`src/rtl/onset_pkg.sv`:
```
// Shared types and parameter limits for the onset detector.
package onset_pkg;

    typedef enum logic [1:0] {
        IDLE    = 2'd0,
        CONFIRM = 2'd1,
        HOLDOFF = 2'd2
    } state_t;

    localparam int CONFIRM_MIN   = 1;
    localparam int CONFIRM_MAX   = 255;
    localparam int HOLDOFF_MIN   = 1;
    localparam int HOLDOFF_MAX   = 65535;

    // Counter widths sized to hold the largest legal parameter value.
    localparam int CONFIRM_CNT_W = 8;
    localparam int HOLDOFF_CNT_W = 16;

endpackage

```
`src/rtl/timestamp_counter.sv`:
```
// Free-running wrap-around clock-cycle counter used to timestamp onsets.
module timestamp_counter #(
    parameter int TS_WIDTH = 32
) (
    input  logic                clk,
    input  logic                sresetn,
    output logic [TS_WIDTH-1:0] count
);

    // NOTE: sequential state is always written with non-blocking assignments
    // so every register samples its inputs from before the clock edge.
    always_ff @(posedge clk or negedge sresetn) begin
        if (!sresetn) begin
            count <= '0;
        end else begin
            count <= count + TS_WIDTH'(1);
        end
    end

endmodule

```
`src/rtl/onset_detector.sv`:
```
// Threshold onset detector with confirmation, hysteretic hold-off and timestamping.
// Define ONSET_PEAK_EN to add the onset_peak output and its max tracker.
module onset_detector
    import onset_pkg::*;
#(
    parameter int DATA_WIDTH      = 16,
    parameter int TS_WIDTH        = 32,
    parameter int CONFIRM_SAMPLES = 4,
    parameter int HOLDOFF_SAMPLES = 1024
) (
    input  logic                  clk,
    input  logic                  sresetn,
    input  logic [DATA_WIDTH-1:0] sample_in,
    input  logic                  sample_valid,
    input  logic [DATA_WIDTH-1:0] threshold_hi,
    input  logic [DATA_WIDTH-1:0] threshold_lo,
    input  logic                  enable,
    output logic                  onset_valid,
    output logic [TS_WIDTH-1:0]   onset_timestamp,
    output logic                  busy
`ifdef ONSET_PEAK_EN
    ,
    output logic [DATA_WIDTH-1:0] onset_peak
`endif
);

    if (CONFIRM_SAMPLES < CONFIRM_MIN || CONFIRM_SAMPLES > CONFIRM_MAX) begin : g_bad_confirm
        $error("CONFIRM_SAMPLES out of range");
    end
    if (HOLDOFF_SAMPLES < HOLDOFF_MIN || HOLDOFF_SAMPLES > HOLDOFF_MAX) begin : g_bad_holdoff
        $error("HOLDOFF_SAMPLES out of range");
    end

    localparam logic [CONFIRM_CNT_W-1:0] CONFIRM_TGT = CONFIRM_CNT_W'(CONFIRM_SAMPLES);
    localparam logic [HOLDOFF_CNT_W-1:0] HOLDOFF_TGT = HOLDOFF_CNT_W'(HOLDOFF_SAMPLES);

    state_t                     state, state_nxt;
    logic [TS_WIDTH-1:0]        ts_now;
    logic [TS_WIDTH-1:0]        cand_ts, cand_ts_nxt;
    logic [TS_WIDTH-1:0]        onset_ts_nxt;
    logic [CONFIRM_CNT_W-1:0]   conf_cnt, conf_cnt_nxt;
    logic [HOLDOFF_CNT_W-1:0]   hold_cnt, hold_cnt_nxt;
    logic                       onset_valid_nxt;
    logic                       is_above, is_below;

    timestamp_counter #(.TS_WIDTH(TS_WIDTH)) u_ts (
        .clk     (clk),
        .sresetn (sresetn),
        .count   (ts_now)
    );

    assign is_above = sample_valid && (sample_in > threshold_hi);
    assign is_below = sample_valid && (sample_in < threshold_lo);
    assign busy     = (state != IDLE);

    // NOTE: every signal driven here gets a default first, so no path can
    // leave it unassigned and infer a latch.
    always_comb begin
        state_nxt       = state;
        cand_ts_nxt     = cand_ts;
        conf_cnt_nxt    = conf_cnt;
        hold_cnt_nxt    = hold_cnt;
        onset_valid_nxt = 1'b0;
        onset_ts_nxt    = onset_timestamp;

        if (!enable) begin
            state_nxt    = IDLE;
            conf_cnt_nxt = '0;
            hold_cnt_nxt = '0;
        end else begin
            unique case (state)
                IDLE: begin
                    if (is_above) begin
                        cand_ts_nxt  = ts_now;
                        conf_cnt_nxt = CONFIRM_CNT_W'(1);
                        hold_cnt_nxt = '0;
                        if (CONFIRM_SAMPLES == 1) begin
                            state_nxt       = HOLDOFF;
                            onset_valid_nxt = 1'b1;
                            onset_ts_nxt    = ts_now;
                        end else begin
                            state_nxt = CONFIRM;
                        end
                    end
                end
                CONFIRM: begin
                    if (is_above) begin
                        conf_cnt_nxt = conf_cnt + CONFIRM_CNT_W'(1);
                        if (conf_cnt_nxt == CONFIRM_TGT) begin
                            state_nxt       = HOLDOFF;
                            hold_cnt_nxt    = '0;
                            onset_valid_nxt = 1'b1;
                            onset_ts_nxt    = cand_ts;
                        end
                    end else if (sample_valid) begin
                        state_nxt    = IDLE;
                        conf_cnt_nxt = '0;
                    end
                end
                HOLDOFF: begin
                    // Re-arm needs both the full hold-off and a drop below the low level.
                    if (sample_valid) begin
                        if (hold_cnt == HOLDOFF_TGT) begin
                            if (is_below) begin
                                state_nxt = IDLE;
                            end
                        end else begin
                            hold_cnt_nxt = hold_cnt + HOLDOFF_CNT_W'(1);
                        end
                    end
                end
                default: state_nxt = IDLE;
            endcase
        end
    end

    always_ff @(posedge clk or negedge sresetn) begin
        if (!sresetn) begin
            state           <= IDLE;
            cand_ts         <= '0;
            conf_cnt        <= '0;
            hold_cnt        <= '0;
            onset_valid     <= 1'b0;
            onset_timestamp <= '0;
        end else begin
            state           <= state_nxt;
            cand_ts         <= cand_ts_nxt;
            conf_cnt        <= conf_cnt_nxt;
            hold_cnt        <= hold_cnt_nxt;
            onset_valid     <= onset_valid_nxt;
            onset_timestamp <= onset_ts_nxt;
        end
    end

`ifdef ONSET_PEAK_EN
    // Peak restarts at each new candidate and then only ever grows.
    always_ff @(posedge clk or negedge sresetn) begin
        if (!sresetn) begin
            onset_peak <= '0;
        end else if (enable && sample_valid) begin
            unique case (state)
                IDLE: begin
                    if (is_above) onset_peak <= sample_in;
                end
                CONFIRM, HOLDOFF: begin
                    if (sample_in > onset_peak) onset_peak <= sample_in;
                end
                default: ;
            endcase
        end
    end
`endif

endmodule

```
`config.mk`:
```
export PLATFORM = ihp-sg13g2
export DESIGN_NAME = onset_detector
export DESIGN_NICKNAME = d
export VERILOG_FILES = /design/src/rtl/onset_pkg.sv /design/src/rtl/timestamp_counter.sv /design/src/rtl/onset_detector.sv
export SDC_FILE = /design/constraint.sdc
export NUM_CORES = 1
export LEC_CHECK = 0
export BUFFER_PORTS_ARGS = -buffer_cell sg13g2_buf_2
export CAP_MARGIN = 30
export CORE_MARGIN = 24
export CORE_UTILIZATION = 30
export CTS_CLUSTER_SIZE = 4
export DETAILED_ROUTE_END_ITERATION = 8
export PLACE_DENSITY = 0.52
export SYNTH_ARGS = -nofsm -noshare
export SYNTH_HDL_FRONTEND = slang
export SYNTH_SLANG_ARGS = --single-unit
```
`constraint.sdc`:
```
create_clock -name clk -period 4.76 [get_ports clk]
set_input_delay 0.952 -clock clk [delete_from_list [all_inputs] [get_ports clk]]
set_output_delay 0.952 -clock clk [all_outputs]
set_load 0.01 [all_outputs]
```
* Word-level counts from Yosys, hierarchy flattened
Index checks and enable logic that the tools add are counted.
** Word-level totals
- Bits in registers :: 123
- Input port bits :: 52
- Logic and storage cells :: 61
** Cells by class
- Add/subtract/negate cells :: 3
- Magnitude comparators :: 2
- Eq/ne operators :: 15
- Multiplexer cells :: 25
- Reduce and logical (&&, ||, !) cells :: 9
** Operators with widths (count)
- 16-bit 2-to-1 mux :: 6
- 16-bit case mux with 3 select lines :: 1
- 32-bit by 1-bit adder with 32-bit output, second input constant :: 1
- 8-bit 2-to-1 mux :: 4
- 3-bit != test, second input constant :: 7
- 16-bit by 1-bit adder with 16-bit output, second input constant :: 1
- 16-bit by 11-bit equality test with 1-bit output, second input constant :: 1
- 16-bit greater-than comparator :: 1
- 16-bit less-than comparator :: 1
- 2-bit 2-to-1 mux :: 8
- 8-bit case mux with 2 select lines :: 1
- 6-bit AND reduction :: 2
- 8-bit by 1-bit adder with 8-bit output, second input constant :: 1
- 8-bit by 3-bit equality test with 1-bit output, second input constant :: 1
- 4-bit != test, second input constant :: 2
- 2-bit case mux with 3 select lines :: 1
- 3-bit AND reduction :: 2
- 1-bit 2-to-1 mux :: 4
- 4-bit by 1-bit != test with 1-bit output, second input constant :: 1
- 4-bit AND reduction :: 1
- 3-bit by 1-bit != test with 1-bit output, second input constant :: 1
- 2-bit by 1-bit equality test with 1-bit output, second input constant :: 1
- 2-bit equality test, second input constant :: 1
- 1-bit logical AND :: 2
- 2 further kinds :: 2

* Logic depth before layout (Yosys ltp)
Gate-level depths: netlist (run 1).
- Depth after elaboration :: 7
- Depth in mapped cells :: 12

* By module
Synthesis (run 1) repeated with hierarchy kept, for this count alone.
** Unflattened totals
- Cell total of the unflattened synthesis :: 586
- Area, all modules :: 11281.8 um^2
** Modules (own cells, without submodules)
- onset_detector :: instances 1, cells an instance 466, area an instance 8659.9 um^2
- timestamp_counter :: instances 1, cells an instance 120, area an instance 2621.8 um^2

* Worst setup path before layout (run 1)
OpenSTA, ideal clock, no wires.
- Path kind :: input-to-reg
- Start :: input port sample_in[7]
- End :: register onset_timestamp[0]
- Library setup time :: 0.118 ns
- Arrival time :: 2.509 ns
- Path slack :: 2.133 ns
- Cell stages on the path :: 12
- Buffers on the path :: 4
- Cells stage by stage :: buf_1 xor2_1 nor4_1 nand4_1 a21o_1 a21oi_1 o21ai_1 buf_2 or4_1 buf_1 buf_2 mux2_1
** Between the ends
- Cells in the longest elaborated chain, start to end :: 3
** RTL lines
- start: declaration :: RTL line onset_detector.sv:13 : input logic [DATA_WIDTH-1:0] sample_in,
- 16-bit greater-than comparator :: RTL line onset_detector.sv:52 : assign is_above = sample_valid && (sample_in > threshold_hi);
- 1-bit logical AND :: RTL line onset_detector.sv:52
- 4-bit AND reduction (no line)
- end signal: assignment :: RTL line onset_detector.sv:131 : onset_timestamp <= onset_ts_nxt;
- end: declaration :: RTL line onset_detector.sv:19 : output logic [TS_WIDTH-1:0] onset_timestamp,
No other way between the ends.
A chain may end at the register's enable or synchronous reset.

* Worst setup path in the final report (run 1)
- Start :: input port threshold_hi[0]
- End :: register onset_timestamp[19]
** Between the ends
- Cells in the longest elaborated chain, start to end :: 3
** RTL lines
- start: declaration :: RTL line onset_detector.sv:15 : input logic [DATA_WIDTH-1:0] threshold_hi,
- 16-bit greater-than comparator :: RTL line onset_detector.sv:52
- 1-bit logical AND :: RTL line onset_detector.sv:52
- 4-bit AND reduction (no line)
No other way between the ends.

==> key figures, run 1 <==
Layout
  – Most frequent cells in the layout: dfrbpq_1, buf_2, mux2_1
  – Number of diodes: 0
  – Fraction of layout cells with a size suffix above 1: 18.62%
  – Commonest non-fill, non-tap cell in the layout: dfrbpq_1
  – Final net count: 790
  – Register area: 6026 µm²
  – Multi-input logic area: 4581 µm²
  – Fillers: 2228
  – Area delta synth->final: 20.73%

Worst setup path
  – Worst setup SP type: primary input
  – Worst EP required: 5.00 ns
  – R2r startpoint: u_ts.count[0]
  – Reg-to-reg critical path endpoint: u_ts.count[30]
  – Reg2reg path depth: 8
  – Crit Path Max Fanout: 8
  – Worst R2R Setup Slack: 2.51 ns
  – CP startpoint: threshold_hi[0]
  – Arrival time at the worst endpoint: 3.26 ns
  – Worst setup EP type: flop
  – Critical path class: in -> reg

Timing
  – Worst slew pin tran: 0.4904 ns
  – Max-fanout violation count: 1
  – Rel. slew slack: 80.44%
  – Period minus WS final: 3.022 ns
  – Max-slew violations: 0
  – Fmax: 330.9 MHz
  – RSZ-0062 raised after global routing: no
  – Setup violations, final: 0
  – Final worst slack: 1.738 ns
  – Final Cycle Share: 63.48%
  – Final hold vios: 0
  – Fin Clk Skew: 0.02010 ns
  – Setup_tns: 0 ns

Die
  – Row cnt: 50
  – # Taps: 0
  – Die width: 240.7 µm
  – Initial Utilization: 30.61%
  – Chip height: 240.7 µm
  – Die ar.: 57910 µm²
  – CORE AREA: 36380 µm²
  – Ports: 86

CTS
  – Hold buffer count at cts: 0
  – Root buffer cell: buf_8
  – Worst-skew pair later-pin latency: 0.37 ns
  – Postcts setup bufs: 0
  – CTS buffer count: 49
  – Post-cts repair resize count: 0
  – CTS H-tree depth: 5
  – Longest Clk Path Bufs: 3
  – CTS sink count: 123
  – Clock-pin slew on the worst setup and hold paths: 0.02 ns
  – CTS tree: built

Global route
  – Vias in the first global route: 4851
  – Global-route wire length before repair: 31070 µm
  – Initial antenna violation count: 0
  – Total global routing overflow: 0
  – Largest net degree at the start of global routing: 17
  – Gr usage total: 4.526%

Power and ir drop
  – VDD IR-drop max: 3778 µV
  – Share of power burned in registers: 49.0%
  – Combinational cell fraction of total power: 3.8%
  – Psw: 0.4476 mW
  – Power Internal: 2.469 mW
  – Pwr Density: 217.1 nW/µm²
  – Clock share of power: 47.2%
  – P_leak: 1526 nW
  – Switching share of total power: 15.34%

Run status
  – Status: finished with violations
  – Failing checks: fanout limit

Synthesis
  – Area leader, netlist: dfrbpq_1
  – Yosys warns: 1
  – Synth area leaders: dfrbpq_1, mux2_1, xnor2_1
  – Sequential area share after synthesis: 54.12%
  – Syn_nets: 650
  – Top cell type's share of synthesized area: 54.12%
  – Syn avg cell area: 18.62 µm²
  – Flops & latches, synth: 123
  – Synth Instances: 598
  – Mapped cell area: 11130 µm²
  – Synth unique cells: 31

Flow run
  – Max-cap viol count: 0

Detailed routing
  – First drt pass iteration count: 4
  – Initial DRC Count: 196
  – Metal3 wire len: 9233 µm
  – Wire per inst: 26.32 µm
  – Antenna Violating Nets Remaining: 0
  – Number of remaining DRC errors: 0
  – Final wirelength: 19500 µm
  – Top sig layer: Metal4
  – Vias/cell: 6.161
  – Metal2 wire length: 10070 µm
  – Routed wl Metal4: 198 µm
  – Vias: 4565

Placed design
  – I/O Buffers: 85
  – Final GP Congestion: 0.5682
  – Hpwl dp: 15100 µm
  – Pre-CTS setup slack: 1.326 ns

Worst hold path
  – Hold Path Class: reg -> reg
  – Hold Crit Endpoint: u_ts.count[31]
  – Hold Path Depth: 1
  – HP Start: u_ts.count[31]
-- through the flow --
step / utilization [%] / power [mW] / std cells / hold WS (ns) / instance area (µm²)
3_3_place_gp: 32.74 / 1.550 / 687 / 0.2732 / 11910
4_1_cts: 36.95 / 2.935 / 741 / 0.2880 / 13440
2_1_floorplan: - / 1.501 / 598 / 0.2601 / 11140
3_5_place_dp: 32.74 / 1.553 / 687 / 0.2788 / 11910
6_report: 36.95 / 2.918 / 741 / 0.2869 / 13440
5_1_grt: 36.95 / 3.001 / 741 / 0.2768 / 13440
-- power groups by stage --
| stage | sequential, mW | combinational, mW | clock (mW) |
|---|---|---|---|
| finish | 1.43 | 0.111 | 1.38 |
| global route | 1.43 | 0.124 | 1.44 |
| CTS | 1.43 | 0.111 | 1.39 |
| detailed placement | 1.44 | 0.110 | 0 |
| global placement | 1.44 | 0.108 | 0 |
| floorplan | 1.44 | 0.0621 | 0 |
-- Yosys cell counts --
master,instances
nand3b_1,1
nor3_2,1
nor2_1,25
mux2_2,1
dfrbpq_1,123
and4_1,7
and3_1,4
and2_1,10
xnor2_1,28
nor4_1,9
or2_1,4
nor2b_1,11
nand2_1,39
o21ai_1,39
inv_1,54
or3_1,3
nand4_1,16
buf_8,1
a221oi_1,10
xor2_1,20
or4_1,5
a21o_1,8
buf_1,24
nor3_1,7
buf_2,4
nand2b_1,21
a22oi_1,13
a21oi_1,31
nand3_1,12
mux2_1,65
nor4_2,2
-- worst max-delay path: stages --
cell and delay (ns):
buf_2 0.06, nor2b_1 0.19, a221oi_1 0.12, o21ai_1 0.14, a21o_1 0.14, a21oi_1 0.13, o21ai_1 0.36, or4_1 0.26
buf_1 0.21, buf_1 0.23, buf_1 0.25, mux2_1 0.21
-- logic make-up after synthesis --
| kind of cell | after synthesis | synth area share [%] |
|---|---|---|
| mux | 66 | 10.77 |
| simple gates | 177 | 14.93 |
| xor+xnor | 48 | 6.257 |
| flops | 123 | 54.12 |
| compound gates | 101 | 9.186 |
| buf+inv | 83 | 4.742 |
-- how the worst max path moves through the flow --
| stage | slack [ns] | end | cells past startpoint |
|---|---|---|---|
| after CTS | 1.71 | onset_timestamp[19] | 12 |
| after global routing | 1.46 | onset_timestamp[19] | 12 |
| after detailed placement | 1.33 | onset_timestamp[21] | 12 |
| final | 1.74 | onset_timestamp[19] | 12 |
| after global placement | 1.42 | onset_timestamp[22] | 12 |
| after floorplan | 2.13 | onset_timestamp[0] | 12 |
-- state kept, by name (all words and copies together) (netlist names) --
signal / count
state: 2
u_ts.count: 32
onset_timestamp: 32
cand_ts: 32
conf_cnt: 8
hold_cnt: 16
onset_valid: 1
-- metal layers --
layer	vias to the layer above	global-route usage, %
Metal1	2452	-
Metal4	0	0
Metal5	-	0
Metal3	60	7.579
Metal2	2053	10.84
-- cell type report --
class | count | area share [%]
clock buffers | 49 | 11.19
clock inverters | 5 | 0.2025
inverters | 54 | 2.187
multi-input cells | 392 | 34.08
flip-flops and latches | 123 | 44.82
repair buffers | 118 | 7.518
Power figures use the tool's default switching activity.
==> run 2: changes to the inputs <==
clock period = 3.11 ns   (was 4.76 ns; I/O delays follow)
==> run 2 against run 1 <==
Effect of this change:
- the flow still finishes with violations (fanout limit)
- sequential cell count unchanged
- die area unchanged
- non-clock buffer count shrank 1
- clock-buffer cell count did not move
- core utilization about the same
- cell count is 0.13% lower
- global-route usage grew 0.088 points
- routed wire length is 1.9% higher
- highest routed layer unchanged
==> key figures, run 2 (same netlist as run 1, synthesis figures left out) <==
Timing
  – Final hold vios: 0
  – Setup_tns: 0 ns
  – Max-fanout violation count: 1
  – Period minus WS final: 2.297 ns
  – Fmax: 435.3 MHz
  – Rel. slew slack: 79.78%
  – Fin Clk Skew: 0.01171 ns
  – Final Cycle Share: 73.87%
  – Setup violations, final: 0
  – Worst slew pin tran: 0.5069 ns
  – Max-slew violations: 0
  – Hold WS: 0.2753 ns
  – RSZ-0062 raised after global routing: no

Die
  – Initial Utilization: 30.61%
  – Chip height: 240.7 µm
  – Die width: 240.7 µm
  – Ports: 86
  – CORE AREA: 36380 µm²
  – Row cnt: 50
  – Die ar.: 57910 µm²
  – # Taps: 0

Layout
  – Fraction of layout cells with a size suffix above 1: 18.92%
  – Final net count: 789
  – Commonest non-fill, non-tap cell in the layout: dfrbpq_1
  – Post-layout instance area: 13440 µm²
  – Most frequent cells in the layout: dfrbpq_1, buf_2, mux2_1
  – Largest registers: cand_ts (32), onset_timestamp (32), u_ts.count (32)
  – Area delta synth->final: 20.69%
  – Number of diodes: 0

Worst setup path
  – Reg2reg path depth: 8
  – WP buf/inv: 2
  – Top delay family on crit path: simple AND/OR/NAND/NOR gates
  – Slowest cell on the critical path: or4_1
  – Crit path cell chain: buf_2, xor2_1, nor4_1, nand4_1, a21o_1, a21oi_1, o21ai_1, or4_1, buf_1, mux2_1
  – Worst setup SP type: primary input
  – Worst EP required: 3.35 ns
  – CP startpoint: sample_in[6]
  – Arrival time at the worst endpoint: 2.54 ns
  – Crit Path Max Fanout: 8
  – Critical path class: in -> reg
  – Critical Path End: onset_timestamp[21]
  – Worst setup EP type: flop
  – Worst R2R Setup Slack: 0.82 ns
  – Worst path max stage delay: 0.34 ns
  – Reg-to-reg critical path endpoint: u_ts.count[30]
  – R2r startpoint: u_ts.count[0]
  – WP depth: 10

Flow run
  – Max-cap viol count: 0

CTS
  – Root buffer cell: buf_8
  – Clock-pin slew on the worst setup and hold paths: 0.02 ns
  – Postcts setup bufs: 0
  – CTS tree: built
  – CTS buffer count: 49
  – Hold buffer count at cts: 0
  – CTS H-tree depth: 5
  – Worst-skew pair later-pin latency: 0.37 ns
  – Longest Clk Path Bufs: 3
  – Post-cts repair resize count: 0
  – CTS sink count: 123

Global route
  – Global-route wire length before repair: 31460 µm
  – Largest net degree at the start of global routing: 17
  – Vias in the first global route: 4927
  – Total global routing overflow: 0
  – Gr usage total: 4.613%
  – Initial antenna violation count: 0

Detailed routing
  – Final wirelength: 19860 µm
  – Top sig layer: Metal4
  – Initial DRC Count: 189
  – Metal2 wire length: 10340 µm
  – Vias/cell: 6.218
  – Number of remaining DRC errors: 0
  – Wire per inst: 26.84 µm
  – Antenna Violating Nets Remaining: 0
  – Vias: 4601
  – Metal3 wire len: 9203 µm
  – First drt pass iteration count: 4
  – Routed wl Metal4: 322 µm

Power and ir drop
  – VDD IR-drop max: 5075 µV
  – Total power: 4.471 mW
  – Pwr Density: 332.7 nW/µm²
  – P_leak: 1526 nW

Placed design
  – I/O Buffers: 85
  – Hpwl dp: 15250 µm
  – Final GP Congestion: 0.5642
  – Placed Instance Area: 11910 µm²

Run status
  – Status: finished with violations
  – Failing checks: fanout limit

Worst hold path
  – Hold Path Class: reg -> reg
  – Hold Path Depth: 1
## run 2: changes by cell type in the layout (fill, tap and decap cells not counted), sizes merged
cell  previous run  this run
buf            167       166
## run 2: how the worst min path moves through the flow
stage	from	to	slack [ns]
3_3_place_gp	u_ts.count[31]	u_ts.count[31]	0.27
2_1_floorplan	u_ts.count[31]	u_ts.count[31]	0.26
3_5_place_dp	u_ts.count[31]	u_ts.count[31]	0.27
6_report	u_ts.count[31]	u_ts.count[31]	0.28
4_1_cts	u_ts.count[31]	u_ts.count[31]	0.28
5_1_grt	cand_ts[5]	onset_timestamp[5]	0.28
## run 2: where the power goes
group,internal (mW),total [mW],switching [mW]
clock network,1.53,2.11,0.584
registers,2.18,2.19,0.0128
logic,0.0762,0.169,0.0932
total,3.78,4.47,0.690
## run 2: through the flow
stage / worst slack, ns / std cells / utilization [%]
final: 0.8126 / 740 / 36.94
after global routing: 0.5578 / 740 / 36.94
after CTS: 0.7297 / 740 / 36.94
after detailed placement: 0.3524 / 686 / 32.73
after global placement: 0.3616 / 686 / 32.73
after floorplan: 0.8132 / 598 / -
## run 2: area by class of cell
type	count	area (µm²)
flip-flops and latches	123	6026
clock inverters	5	27.22
fillers	2242	22940
repair buffers	117	1007
clock buffers	49	1504
multi-input cells	392	4581
inverters	54	293.9
## run 2: metal layers
metal   GRT usage [%]  up-vias
Metal1              -     2443
Metal2          10.95     2096
Metal3          7.808       62
Metal4              0        0
Metal5              0        -
## run 2: worst register-to-register path, stage by stage (launching register included)
cell,delay (ns)
dfrbpq_1,0.23
nand4_1,0.33
nor4_2,0.30
nand4_1,0.30
nor4_2,0.27
nand4_1,0.27
nor3_2,0.18
nand4_1,0.17
xnor2_1,0.11
==> run 3: changes to the inputs <==
ABC_AREA = 1   (was default)
PLACE_DENSITY = 0.55   (was 0.52)
clock period = 2 ns   (was 3.11 ns; I/O delays follow)
==> run 3 against run 2 <==
Effect of this change:
- sequential cell count did not move
- die area shrank 5.6%
- combinational power is 75% higher
- the flow finishes with violations (fanout limit, setup timing)
==> key figures, run 3 <==
Timing
  – Final Cycle Share: 105.4%
  – Setup violations, final: 6
  – Max-slew violations: 0
  – Hold WS: 0.2487 ns
  – Fin Clk Skew: 0.008495 ns
  – RSZ-0062 raised after global routing: yes
  – Fmax: 474.4 MHz
  – Final worst slack: -0.1078 ns
  – Worst slew pin tran: 0.2312 ns
  – Final hold vios: 0
  – Setup_tns: -0.5013 ns
  – Rel. slew slack: 90.78%
  – Max-fanout violation count: 1
  – Period minus WS final: 2.108 ns

Layout
  – Fin util: 40.83%
  – Number of diodes: 0
  – Fillers: 2096
  – Commonest non-fill, non-tap cell in the layout: dfrbpq_1
  – Post-layout instance area: 13760 µm²
  – Most frequent cells in the layout: dfrbpq_1, buf_1, inv_1
  – Largest registers: cand_ts (32), onset_timestamp (32), u_ts.count (32)
  – Post-Layout Cell Count: 872
  – Final net count: 920
  – Fraction of layout cells with a size suffix above 1: 19.84%
  – Area delta synth->final: 32.75%

Global route
  – Grt Metal4 use: 0%
  – Largest net degree at the start of global routing: 17
  – Total global routing overflow: 0
  – Gr usage total: 4.923%
  – Grt Metal2 use: 12.78%
  – Initial antenna violation count: 0
  – Global-route wire length before repair: 31750 µm
  – Busiest grt layer: Metal2
  – Vias in the first global route: 5154
  – GRT Metal3 Usage: 7.474%

Die
  – CORE AREA: 33700 µm²
  – Die ar.: 54700 µm²
  – Row cnt: 48
  – Die width: 233.9 µm
  – Initial Utilization: 30.75%
  – Ports: 86
  – Chip height: 233.9 µm
  – # Taps: 0

CTS
  – Clock-pin slew on the worst setup and hold paths: 0.02 ns
  – Hold buffer count at cts: 0
  – CTS buffer count: 49
  – CTS H-tree depth: 5
  – CTS tree: built
  – Longest Clk Path Bufs: 3
  – Worst-skew pair later-pin latency: 0.36 ns
  – Root buffer cell: buf_8
  – CTS sink count: 123

Power and ir drop
  – Pwr Density: 513.4 nW/µm²
  – Total power: 7.065 mW
  – VDD IR-drop max: 11600 µV
  – P_leak: 1331 nW

Detailed routing
  – Vias/cell: 5.313
  – Antenna Violating Nets Remaining: 0
  – Initial DRC Count: 165
  – Vias: 4633
  – Final wirelength: 19260 µm
  – Wire per inst: 22.09 µm
  – First drt pass iteration count: 4
  – Number of remaining DRC errors: 0

Worst setup path
  – Worst EP required: 2.23 ns
  – Arrival time at the worst endpoint: 2.34 ns
  – Worst setup SP type: flop
  – Critical path class: reg -> reg
  – Worst setup EP type: flop
  – Crit Path Max Fanout: 4

Placed design
  – Hpwl dp: 14690 µm
  – Pre-CTS setup slack: -0.1684 ns
  – Final GP Congestion: 0.4789
  – Placed Instance Area: 11950 µm²
  – I/O Buffers: 85
  – Placed Cells: 785

Run status
  – Failing checks: fanout limit, setup timing
  – Status: finished with violations

Synthesis
  – Post-synth top flop: dfrbpq_1
  – Synth Instances: 608
  – Syn avg cell area: 17.05 µm²
  – Area leader, netlist: dfrbpq_1
  – Sequential area share after synthesis: 58.13%
  – Top cell type's share of synthesized area: 58.13%
  – Syn_nets: 660
  – Synth area leaders: dfrbpq_1, mux2_1, inv_1
  – Synth unique cells: 23
  – Mapped cell area: 10370 µm²
  – Count leader, synth: dfrbpq_1
  – Flops & latches, synth: 123
  – Synth cell count leaders: dfrbpq_1, inv_1, nand2_1
  – Yosys warns: 1

Flow run
  – Max-cap viol count: 0

Worst hold path
  – Hold Path Class: in -> reg
-- run 3: changes by cell type in the layout (fill, tap and decap cells not counted), moves of 10 or more --
cell,delta
a21oi_1,-12
buf_1,+83
buf_2,+10
inv_1,+52
mux2_1,-31
nand2_1,+32
nand2b_1,-16
nor2_1,+29
nor3_1,+14
o21ai_1,+14
xor2_1,-19
-- run 3: cell type report --
cell class | count | area, µm² | share of cell area (%)
Multi-Input combinational cell | 365 | 3681 | 26.75
Clock buffer | 50 | 1511 | 10.98
Clock inverter | 5 | 27.22 | 0.1978
Timing Repair Buffer | 222 | 1927 | 14.00
Sequential cell | 123 | 6029 | 43.82
Inverter | 107 | 584.2 | 4.246
-- run 3: path summary, 6_finish.rpt --
path                                 from        endpoint  slack, ns  cells after the start
max                         u_ts.count[1]  u_ts.count[28]      -0.11                     15
min                                enable     conf_cnt[0]       0.25                      3
max reg2reg                 u_ts.count[1]  u_ts.count[28]      -0.11                     15
min reg2reg                u_ts.count[21]  u_ts.count[21]       0.28                      1
max in group asynchronous         sresetn  u_ts.count[27]       1.25                      3
min in group asynchronous         sresetn     cand_ts[12]       0.27                      1
-- run 3: cell families after synthesis --
logic type             share of synthesized area (%)
AND/OR/NAND/NOR                                17.17
flip-flops                                     58.13
buffers and inverters                          6.529
AO/OA/AOI/OAI                                  8.712
multiplexers                                   5.952
XOR/XNOR                                       3.501
-- run 3: per-layer routing --
| metal | wire [µm] | vias to the layer above |
|---|---|---|
| Metal1 | - | 2620 |
| Metal2 | 11000 | 1968 |
| Metal3 | 7927 | 45 |
| Metal4 | 334 | 0 |
| Metal5 | 0 | - |
-- run 3: power by group --
part	internal, mW	total [mW]	switching (mW)
combinational	0.128	0.296	0.168
clock	2.38	3.29	0.909
sequential	3.45	3.48	0.0315
-- run 3: critical path: stages (launching register included) --
cell and delay [ns]:
dfrbpq_2 0.18, nand2_2 0.06, nor3_2 0.11, nand4_1 0.17, nor3_2 0.14, nand4_1 0.19
nor3_2 0.12, nand3_1 0.13, nor3_2 0.12, nand3_1 0.15, nor3_2 0.12, nand3_1 0.13
nor3_2 0.11, buf_2 0.12, buf_1 0.07, xnor2_1 0.08
-- run 3: what timing repair did --
item / in CTS / in global routing
pin swaps: 1 / 4
setup endpoints to repair: 5 / 21
setup buffers: 44 / 5
gates resized for setup: 8 / 3
cloned: 0 / 0
endpoints found under the hold margin: 0 / 0
